$ cat src/rtl/uart_pkg.sv
// Shared UART definitions: frame geometry and receiver state encoding,
// common to the receiver, the baud generator and the future transmitter.
package uart_pkg;

  localparam int UART_DATA_BITS  = 8;
  localparam int UART_OVERSAMPLE = 16;

  typedef enum logic [2:0] {
    IDLE,
    START,
    DATA,
    STOP,
    BREAK
  } uart_rx_state_t;

endpackage

$ cat src/rtl/sync_2ff.sv
// Two-flop synchronizer for a single asynchronous input. Both flops reset to
// RESET_VAL so the output is a known level straight out of reset.
module sync_2ff #(
  parameter logic RESET_VAL = 1'b1
) (
  input  logic clk,
  input  logic reset_n,
  input  logic d,
  output logic q
);

  logic r_meta;
  logic r_sync;

  // NOTE: sequential state uses non-blocking assignments so that r_sync picks
  // up the old r_meta, giving a true two-stage pipeline.
  always_ff @(posedge clk) begin
    if (!reset_n) begin
      r_meta <= RESET_VAL;
      r_sync <= RESET_VAL;
    end else begin
      r_meta <= d;
      r_sync <= r_meta;
    end
  end

  assign q = r_sync;

endmodule

$ cat src/rtl/uart_rx.sv
// 8N1 UART receiver: start-bit qualification, mid-bit data sampling and
// stop-bit check, all paced by the oversample tick from the baud generator.
module uart_rx
  import uart_pkg::*;
#(
  parameter int DATA_BITS  = UART_DATA_BITS,
  parameter int OVERSAMPLE = UART_OVERSAMPLE
) (
  input  logic                 clk,
  input  logic                 reset_n,
  input  logic                 tick,
  input  logic                 rx,
  output logic [DATA_BITS-1:0] rx_data,
  output logic                 rx_valid,
  output logic                 frame_err,
  output logic                 busy
);

  localparam int SW = $clog2(OVERSAMPLE);
  localparam int BW = (DATA_BITS > 1) ? $clog2(DATA_BITS) : 1;

  localparam logic [SW-1:0] S_MID  = SW'(OVERSAMPLE / 2 - 1);
  localparam logic [SW-1:0] S_LAST = SW'(OVERSAMPLE - 1);
  localparam logic [BW-1:0] B_LAST = BW'(DATA_BITS - 1);

  uart_rx_state_t       r_state;
  logic [SW-1:0]        r_s_cnt;
  logic [BW-1:0]        r_b_cnt;
  logic [DATA_BITS-1:0] r_shift;
  logic [DATA_BITS-1:0] r_rx_data;
  logic                 r_rx_valid;
  logic                 r_frame_err;
  logic                 w_rx_s;

  sync_2ff #(.RESET_VAL(1'b1)) u_rx_sync (
    .clk     (clk),
    .reset_n (reset_n),
    .d       (rx),
    .q       (w_rx_s)
  );

  always_ff @(posedge clk) begin
    if (!reset_n) begin
      r_state     <= IDLE;
      r_s_cnt     <= '0;
      r_b_cnt     <= '0;
      r_shift     <= '0;
      r_rx_data   <= '0;
      r_rx_valid  <= 1'b0;
      r_frame_err <= 1'b0;
    end else begin
      // Pulses fall on the clk after they are raised, whether or not tick is high.
      r_rx_valid  <= 1'b0;
      r_frame_err <= 1'b0;
      if (tick) begin
        unique case (r_state)
          IDLE: begin
            if (!w_rx_s) begin
              r_state <= START;
              r_s_cnt <= '0;
            end
          end
          START: begin
            if (r_s_cnt == S_MID) begin
              // A start bit that is high again at its centre was only a glitch.
              r_s_cnt <= '0;
              r_b_cnt <= '0;
              r_state <= w_rx_s ? IDLE : DATA;
            end else begin
              r_s_cnt <= r_s_cnt + 1'b1;
            end
          end
          DATA: begin
            if (r_s_cnt == S_LAST) begin
              r_s_cnt <= '0;
              r_shift <= {w_rx_s, r_shift[DATA_BITS-1:1]};
              if (r_b_cnt == B_LAST) r_state <= STOP;
              else                   r_b_cnt <= r_b_cnt + 1'b1;
            end else begin
              r_s_cnt <= r_s_cnt + 1'b1;
            end
          end
          STOP: begin
            if (r_s_cnt == S_LAST) begin
              r_s_cnt <= '0;
              if (w_rx_s) begin
                r_rx_data  <= r_shift;
                r_rx_valid <= 1'b1;
                r_state    <= IDLE;
              end else begin
                r_frame_err <= 1'b1;
                r_state     <= BREAK;
              end
            end else begin
              r_s_cnt <= r_s_cnt + 1'b1;
            end
          end
          BREAK: begin
            // Wait out a held-low line so it cannot retrigger as a new start.
            if (w_rx_s) r_state <= IDLE;
          end
          default: r_state <= IDLE;
        endcase
      end
    end
  end

  assign rx_data   = r_rx_data;
  assign rx_valid  = r_rx_valid;
  assign frame_err = r_frame_err;
  assign busy      = (r_state != IDLE);

endmodule

$ cat config.mk
export PLATFORM = asap7
export DESIGN_NAME = uart_rx
export DESIGN_NICKNAME = d
export VERILOG_FILES = /design/src/rtl/uart_pkg.sv /design/src/rtl/sync_2ff.sv /design/src/rtl/uart_rx.sv
export SDC_FILE = /design/constraint.sdc
export NUM_CORES = 1
export LEC_CHECK = 0
export BUFFER_PORTS_ARGS = -buffer_cell BUFx4_ASAP7_75t_R
export CAP_MARGIN = 20
export CORE_UTILIZATION = 30
export CORNER = BC
export CTS_BUF_LIST = BUFx8_ASAP7_75t_R
export DETAILED_ROUTE_END_ITERATION = 7
export GPL_ROUTABILITY_DRIVEN = 0
export PLACE_DENSITY_LB_ADDON = 0.05
export SYNTH_ARGS = -nofsm -noshare
export SYNTH_HDL_FRONTEND = slang
export SYNTH_SLANG_ARGS = --single-unit
$ cat constraint.sdc
# times in ps, capacitances in fF
create_clock -name clk -period 170 [get_ports clk]
set_input_delay 25.5 -clock clk [delete_from_list [all_inputs] [get_ports clk]]
set_output_delay 25.5 -clock clk [all_outputs]
set_load 5 [all_outputs]
==> impl_summary.md, run 1 <==
Outcome
The flow ran to the end, but the final reports show violations. The checks that failed: setup timing.

Cells and area
The area growth from synthesis to layout is 29.9%. The area used by multi-input combinational logic is 10.3 µm². The ratio of cells with drive above 1 in the final layout is 0.466.

After the last flow step, the layout net total stands at 207. The repair_antennas step left the layout with diodes totalling 0. Registers take 8.78 µm². The count of fill cells added during filler insertion is 343. The finished cells cover 27.8 µm².

Die
The core area is 67.8 µm². The die covers 109 µm². The initialized floorplan defines 30 standard-cell rows.

The die height is 10.4 µm. The die is 10.4 µm wide. The initial core utilization is 0.316.

15 I/O pins were placed.

Timing
The transition at the pin with the smallest max-transition slack is 42.5 ps. The tightest slew margin relative to the limit is 0.867. The share of the clock period used by the worst path is 1.00. The time the worst path needs with I/O delays and setup is 170 ps.

The final setup TNS is -0.387 ps. Setup repair after global routing could not meet its margin everywhere. The worst setup skew after layout is 1.30 ps. Setup slack on the critical path of the routed design comes to -0.387 ps. The number of hold violations in the final report came to 0. Setup violations remaining at the end of the flow were counted as 1. The max-slew violation count came to 0. The upper clock frequency limit is 5870 MHz.

Clocking
The number of buffers added by the clock tree synthesis step is 5. Counting along the longest clock path gives a buffer depth of 2. The H-tree depth reported by CTS is 2. CTS placed an instance of BUFx8_ASAP7_75t_R at the clock tree root. The clock tree from TritonCTS is built. For the worst-skew pair, the clock arrives at the later sink with an insertion delay of 35 ps.

The number of clock sinks is 30. The total of hold buffers inserted after clock tree synthesis is 0. The clock transition time at the flip-flop clock pins of the worst setup and hold paths is 11 ps.

Critical path
The required time of the critical path is 198 ps. Data on the critical path arrives at its endpoint at 199 ps. The kind of end point of the critical path is a flip-flop. The number of cells on the worst reg-to-reg path is 6. The start point of the critical path is r_s_cnt[2].

Following the worst setup path forward leads to its endpoint at r_shift[2]. The kind of start point of the critical path is a flip-flop. For flop-to-flop paths, the worst setup slack is -0.4 ps.

Of all nets on the critical path, the largest fanout is 8. The critical path start-end classification is reg -> reg. In this run the critical register-to-register path is captured at r_shift[2]. The startpoint of the lowest-slack register-to-register path is r_s_cnt[2].

Run
The max-capacitance violation count is 0.

Power and ir drop
The overall power after layout is 580 µW. For this design the ratio of total power to cell area is 20800 nW/µm². The worst ir drop on vdd is 4380 µV.

The leakage component of the power is 20.7 nW.

Worst hold path
The startpoint identified for the worst hold timing path is rx. In this run the worst hold path is classified as in -> reg.

GRT
The global-route wire length before repair is 638 µm. For this run, the total global-route usage over all layers was measured as 0.0461. The layer flagged by global routing as most heavily used is M2.

For this run the aggregate overflow at the end of global routing stands at 0. In the global route stage, M2 resource usage came out at 0.106. The number of global-route vias before repair is 1372. The fraction of M4 tracks used by global routing is 0.0206. For this run, global-route usage on M3 was measured as 0.0827. Entering global routing, the biggest net connects 30 pins.

Logic synthesis
The number of nets handed over by synthesis was 166. The post-synthesis cell area is 21.4 µm². In this run, synthesis produced a sequential element count of 30. The instance count of the mapped netlist is 162. The share of synthesized area in the top cell type comes to 0.408.

The post-synthesis async set-or-reset flop share is 0. The sequential element share of the synthesized area is 0.408. By area the synthesized netlist is led by DFFHQNx1_ASAP7_75t_R 41%, NAND2x1_ASAP7_75t_R 9.8%, OA211x2_ASAP7_75t_R 9.8%, INVx1_ASAP7_75t_R 5.7%, BUFx6f_ASAP7_75t_R 4.1%.

For this run, the number of Yosys warnings is 1. The commonest cells after synthesis are 30 x DFFHQNx1_ASAP7_75t_R, 28 x INVx1_ASAP7_75t_R, 24 x NAND2x1_ASAP7_75t_R. DFFHQNx1_ASAP7_75t_R takes more of the synthesized area than any other cell. The netlist uses 27 different library cells. The synthesized area per cell is 0.132 µm². In the post-synthesis netlist, the cell with the most instances is DFFHQNx1_ASAP7_75t_R. For this run, the leading register cell type out of synthesis is DFFHQNx1_ASAP7_75t_R.

Routing
The count of nets left with antenna violations once routing finished came out at 0. The detailed-route vias per instance is 5.59. Summed over all nets, wire length on M4 after detailed routing comes to 24 µm. The detail-routed net length per standard cell is 1.54 µm. The M2 routed wirelength after detailed routing is 182 µm. The number of remaining DRC errors is 0. The M3 routed wirelength is 188 µm. After the first detailed-routing iteration, the DRC count stood at 22. The total number of vias is 1476. Wires add up to 407 µm.

For this run, the detailed router's first-pass iteration total came to 2.

Placed design
The placed instances occupy a cell area of 25.9 µm². The HPWL after detailed placement is 278 µm. The count of buffers from port buffering is 14.
[state kept, by name, summed over array words and instances (netlist names)]
| register | cells |
|---|---|
| r_s_cnt | 4 |
| r_shift | 8 |
| u_rx_sync.r_meta | 1 |
| rx_data | 8 |
| u_rx_sync.q | 1 |
| frame_err | 1 |
| rx_valid | 1 |
| r_state | 3 |
| r_b_cnt | 3 |
[area by class of cell]
| class | count | share of cell area |
|---|---|---|
| multi-input combinational | 93 | 0.371 |
| tap | 60 | 0.0629 |
| clock buffer | 6 | 0.0377 |
| sequential | 30 | 0.316 |
| clock inverter | 2 | 0.00524 |
| inverter | 28 | 0.0445 |
| timing repair buffer | 45 | 0.164 |
[worst min path at each step]
stage,to,depth (start not counted)
2_1_floorplan,u_rx_sync.r_meta,1
3_3_place_gp,u_rx_sync.q,1
3_5_place_dp,u_rx_sync.q,1
4_1_cts,u_rx_sync.r_meta,2
5_1_grt,u_rx_sync.r_meta,2
6_report,u_rx_sync.r_meta,2
[per-stage QoR]
stage	util	hold WS, ps	worst slack, ps	cells
detailed placement	0.382	31.4	-5.69	249
CTS	0.400	8.73	0.107	257
global placement	0.382	30.7	-5.46	249
global route	0.410	7.95	-3.90	264
finish	0.410	8.84	-0.387	264
floorplan	-	30.1	-10.2	162
[what timing repair did]
| item | CTS | global route |
|---|---|---|
| endpoints found under the setup margin | 3 | 21 |
| cloned | 0 | 2 |
| gates resized for setup | 2 | 3 |
| pin swaps | 1 | 5 |
| setup buffers | 0 | 5 |
[critical path, cell delays in order (launching register included)]
cell and delay, ps:
DFFHQNx1_ASAP7_75t_R 46, NOR3x2_ASAP7_75t_R 19, NAND2x1_ASAP7_75t_R 10, OR4x1_ASAP7_75t_R 33
BUFx6f_ASAP7_75t_R 21, NAND2x1_ASAP7_75t_R 10, OA211x2_ASAP7_75t_R 20
[where the power goes]
part / switching, mW / leakage (nW) / internal, mW / total (mW)
registers: 0.00115 / 4.98 / 0.268 / 0.270
clock network: 0.109 / 1.01 / 0.164 / 0.274
logic: 0.0188 / 14.7 / 0.0179 / 0.0367
total: 0.129 / 20.7 / 0.451 / 0.580
[metal layers]
layer / part of all wire / vias up
M1: - / 619
M2: 0.45 / 799
M3: 0.46 / 45
M4: 0.059 / 13
M5: 0.029 / 0
M6: 0 / 0
M7: 0 / -
[cells by family (layout without fill, tap and decap cells)]
| family | Yosys count | after routing | synth area share |
|---|---|---|---|
| flops | 30 | 30 | 0.408 |
| compound gates | 36 | 36 | 0.198 |
| simple gates | 57 | 57 | 0.269 |
| buf+inv | 39 | 81 | 0.125 |
[layout by cell type, fill, tap and decap left out, types with 2 or more instances in the layout]
cell,instances
AND2x2_ASAP7_75t_R,3
OR4x1_ASAP7_75t_R,2
AND3x1_ASAP7_75t_R,4
BUFx8_ASAP7_75t_R,6
NOR2x1_ASAP7_75t_R,4
BUFx3_ASAP7_75t_R,23
DFFHQNx2_ASAP7_75t_R,2
INVx1_ASAP7_75t_R,27
AO21x1_ASAP7_75t_R,3
BUFx6f_ASAP7_75t_R,7
INVx2_ASAP7_75t_R,2
NAND2x2_ASAP7_75t_R,2
BUFx4_ASAP7_75t_R,13
AOI21x1_ASAP7_75t_R,5
DFFHQNx1_ASAP7_75t_R,28
OA21x2_ASAP7_75t_R,7
AND4x1_ASAP7_75t_R,5
AND2x4_ASAP7_75t_R,2
OR3x1_ASAP7_75t_R,6
NAND2x1_ASAP7_75t_R,22
AO211x2_ASAP7_75t_R,2
OA211x2_ASAP7_75t_R,18
No activity file was read; power rests on OpenSTA's default activity.
==> run 2, diff against run 1 <==
--- a/config.mk
+++ b/config.mk
@@ -7,7 +7,7 @@
 export LEC_CHECK = 0
 export BUFFER_PORTS_ARGS = -buffer_cell BUFx4_ASAP7_75t_R
 export CAP_MARGIN = 20
-export CORE_UTILIZATION = 30
+export CORE_UTILIZATION = 55
 export CORNER = BC
 export CTS_BUF_LIST = BUFx8_ASAP7_75t_R
 export DETAILED_ROUTE_END_ITERATION = 7
@@ -15,4 +15,6 @@
 export PLACE_DENSITY_LB_ADDON = 0.05
 export SYNTH_ARGS = -nofsm -noshare
 export SYNTH_HDL_FRONTEND = slang
+export SYNTH_HIERARCHICAL = 1
+export SYNTH_MINIMUM_KEEP_SIZE = 0
 export SYNTH_SLANG_ARGS = --single-unit
==> run 2 against run 1 <==
The flow still finishes with violations (setup timing). Clock skew up 0.21 ps. Maximum frequency decreased by 6.0%. Utilization increased by 32 points. First-iteration DRC count up 27%. Cell count is 3.0% lower. Sequential share of layout area rose by 1.3 points. Die area is 39% lower. Sequential power is 6% higher. Non-clock buffer count fell by 3. Via count rose by 2.9%. Setup slack got worse by 11 ps. Critical path type unchanged.
==> impl_summary.md, run 2 <==
Outcome
The flow ran to the end, but the final reports show violations. The final reports fail on setup timing.

Timing
At the pin with the least slew margin, the transition time is 45.7 ps. Setup repair after global routing could not meet its margin everywhere. The time the worst path needs with I/O delays and setup is 181 ps.

The worst setup skew after layout is 1.51 ps. The upper clock frequency limit is 5520 MHz. The final worst slack is -11.3 ps. The max-slew violation count is 0. Setup violations remaining at the end of the flow were counted as 22.

The share of the clock period used by the worst path is 1.07. The final setup TNS is -195 ps. The tightest slew margin relative to the limit is 0.857. The worst hold margin is 6.10 ps. The number of hold violations in the final report is 0.

Logic synthesis
The instance count of the mapped netlist is 171. The number of distinct library cells after synthesis is 26. After synthesis, the cell types taking the most area are DFFHQNx1_ASAP7_75t_R 42%, OA211x2_ASAP7_75t_R 10%, NAND2x1_ASAP7_75t_R 7.5%, INVx1_ASAP7_75t_R 6.9%, AND3x1_ASAP7_75t_R 4.2%. The post-synthesis async set-or-reset flop share is 0. The top cell type by total area after synthesis is DFFHQNx1_ASAP7_75t_R.

Of the post-synthesis cell area, the dominant cell type holds 0.416. After synthesis the cells add up to 21.0 µm². Synthesis produced a netlist with a net count of 175. The synthesized area per cell is 0.123 µm². The share of the Yosys chip area taken by registers is 0.416.

The most used flip-flop cell after synthesis is DFFHQNx1_ASAP7_75t_R. The most common cell in the synthesized netlist is INVx1_ASAP7_75t_R. During synthesis, Yosys emitted a total of 33 warnings. By count the netlist is led by 33 x INVx1_ASAP7_75t_R, 30 x DFFHQNx1_ASAP7_75t_R, 18 x NAND2x1_ASAP7_75t_R, 18 x OA211x2_ASAP7_75t_R, 10 x AND3x1_ASAP7_75t_R.

The synthesized flop and latch total is 30.

Routing
The pre-antenna-repair detailed-routing pass consisted of 3 iterations. Wires add up to 357 µm. The total number of vias is 1519.

The detail-routed net length per standard cell is 1.39 µm. The M4 routed wirelength is 28 µm. The first routing iteration left 28 violations. The number of remaining DRC errors is 0.

The M2 routed wirelength after detailed routing is 143 µm. The detailed-route vias per instance is 5.93. Summed over all nets, wire length on M3 after detailed routing comes to 179 µm.

The count of nets left with antenna violations once routing finished came out at 0.

Clocking
Clock latency on the worst-skew pair, taken at its later pin, is 35 ps. The total of hold buffers inserted after clock tree synthesis is 0. The maximum clock path buffer count is 2. The number of clock sinks is 30. In this run, CTS created clock tree buffers numbering 5. The H-tree depth reported by CTS is 2. The clock tree root driver cell is BUFx8_ASAP7_75t_R. Clock-pin slew was measured on the worst setup and hold paths at 10 ps. The clock tree from TritonCTS is built.

Cells and area
The most frequent standard cell in the layout excluding fill and tap cells is INVx1_ASAP7_75t_R. In the layout the commonest cells are 32 x INVx1_ASAP7_75t_R, 28 x DFFHQNx1_ASAP7_75t_R, 27 x BUFx3_ASAP7_75t_R. The ratio of cells with drive above 1 in the final layout is 0.434.

Summing all multi-input logic gate instances after layout gives 10.1 µm². The final net count is 216. The sequential cell area in the final layout is 8.78 µm².

Measured on the finished design, the core utilization comes to 0.731. 0 antenna diodes ended up in the layout. The count of fill cells added during filler insertion is 199.

The area growth from synthesis to layout is 27.0%.

GRT
The number of global-route vias before repair came to 1498. The total congestion overflow after global routing is 0. In the global route stage, overall resource usage came out at 0.0715. Entering global routing, the biggest net connects 30 pins.

The first global-routing pass estimated 633 µm of wire.

Placed design
Detailed placement ended at an HPWL of 267 µm. In this run the tool buffered the top-level ports with 14 buffer cells.

Critical path
The delay contributed by the slowest stage of the critical path is 43 ps. The required time of the critical path is 197 ps. The signal on the critical path passes through OR4x1, BUFx3, OR4x1, BUFx6f, NAND2x1, OA211x2.

By startpoint and endpoint, the worst setup path is classified as reg -> reg. In this run the critical register-to-register path is launched from r_s_cnt[0]. STA classifies the critical path endpoint as a flip-flop. The kind of start point of the critical path is a flip-flop.

The maximum fanout encountered on the critical timing path is 16. The cell with the biggest individual delay on the critical path is DFFHQNx2_ASAP7_75t_R. The worst register-to-register path ends at rx_data[6]. Data on the critical path arrives at its endpoint at 208 ps.

In this run the worst setup path begins at r_s_cnt[0]. The cell type with the highest occurrence count on the critical path is OR4x1_ASAP7_75t_R. The most critical setup path has its endpoint at rx_data[6]. The number of cells on the worst reg-to-reg path is 6. The worst register-to-register path has a setup slack of -11 ps.

Power and ir drop
The cell area power density is 25800 nW/µm². The worst ir drop on vdd is 9360 µV. The leakage component of the power is 19.5 nW.

Worst hold path
The path class of the tightest hold or removal check is in -> reg.

Run
Across the run, the number of max-cap violations was 0.

Die
The full die area is 67.0 µm². The core area is 36.6 µm². Measured along the y axis, the die boundary spans 8.18 µm. For this design the top-level I/O count stands at 15. The die width is 8.18 µm. The row count is 22. The initial core utilization is 0.575.
## run 2: cell types whose count changed in the layout (fill, tap and decap cells not counted), sizes merged, moves of 4 or more
cell and delta:
AND4 -4, BUF -4, NAND2 -4, AO21 +6, AND3 +6, INV +7
## run 2: cell type report
cell class                      count  share of cell area
Multi-Input combinational cell     98               0.379
Sequential cell                    30               0.328
Timing Repair Buffer               42               0.148
Inverter                           35              0.0595
Tap cell                           44              0.0480
Clock buffer                        5              0.0327
Clock inverter                      2             0.00436
## run 2: worst min path at each step
stage,from,end,depth (start not counted)
after floorplan,reset_n,u_rx_sync/q,1
after global placement,u_rx_sync/r_meta,u_rx_sync/q,1
after detailed placement,u_rx_sync/r_meta,u_rx_sync/q,1
after CTS,rx,u_rx_sync/r_meta,3
after global routing,rx,u_rx_sync/r_meta,3
final,rx,u_rx_sync/r_meta,3
## run 2: logic make-up (layout without fill, tap and decap cells)
family                 count (synthesis)  count (layout)  share of synthesized area
buffers and inverters                 43              84                      0.110
XOR/XNOR                               1               1                    0.00762
AO/OA/AOI/OAI                         38              38                      0.204
flip-flops                            30              30                      0.416
AND/OR/NAND/NOR                       59              59                      0.262
## run 2: where the power goes
| part | switching [mW] | internal, mW | total [mW] |
|---|---|---|---|
| combinational | 0.0850 | 0.0883 | 0.173 |
| clock | 0.0939 | 0.137 | 0.230 |
| sequential | 0.00477 | 0.282 | 0.287 |
| total | 0.184 | 0.507 | 0.690 |
## run 2: per-stage QoR
stage               setup slack, ps  cells  power (mW)  instance area [µm²]
finish                        -11.3    256       0.690                 26.7
global route                  -14.5    256       0.706                 26.7
CTS                           -10.5    256       0.690                 26.7
detailed placement            -22.2    241       0.443                 24.8
global placement              -17.6    241       0.442                 24.8
floorplan                     -28.2    171       0.394                 21.2
## run 2: metal layers
layer / global-route usage / part of all wire / vias up
M3: 0.149 / 0.50 / 70
M5: 0.0206 / 0.017 / 0
M7: 0 / 0 / -
M2: 0.152 / 0.40 / 788
M1: - / - / 651
M6: 0 / 0 / 0
M4: 0.0264 / 0.078 / 10
## run 2: critical path: cells and delay by family (launching register included)
kind,cells,cell delay [ps]
AO/OA/AOI/OAI,1,20
buffers and inverters,2,37
flip-flops,1,43
AND/OR/NAND/NOR,3,71
## run 2: repair_timing
item                       CTS  global route
setup buffers                8             0
pin swaps                   17             1
gates cloned                 0             0
gates resized for setup      6             2
setup endpoints to repair   24            24
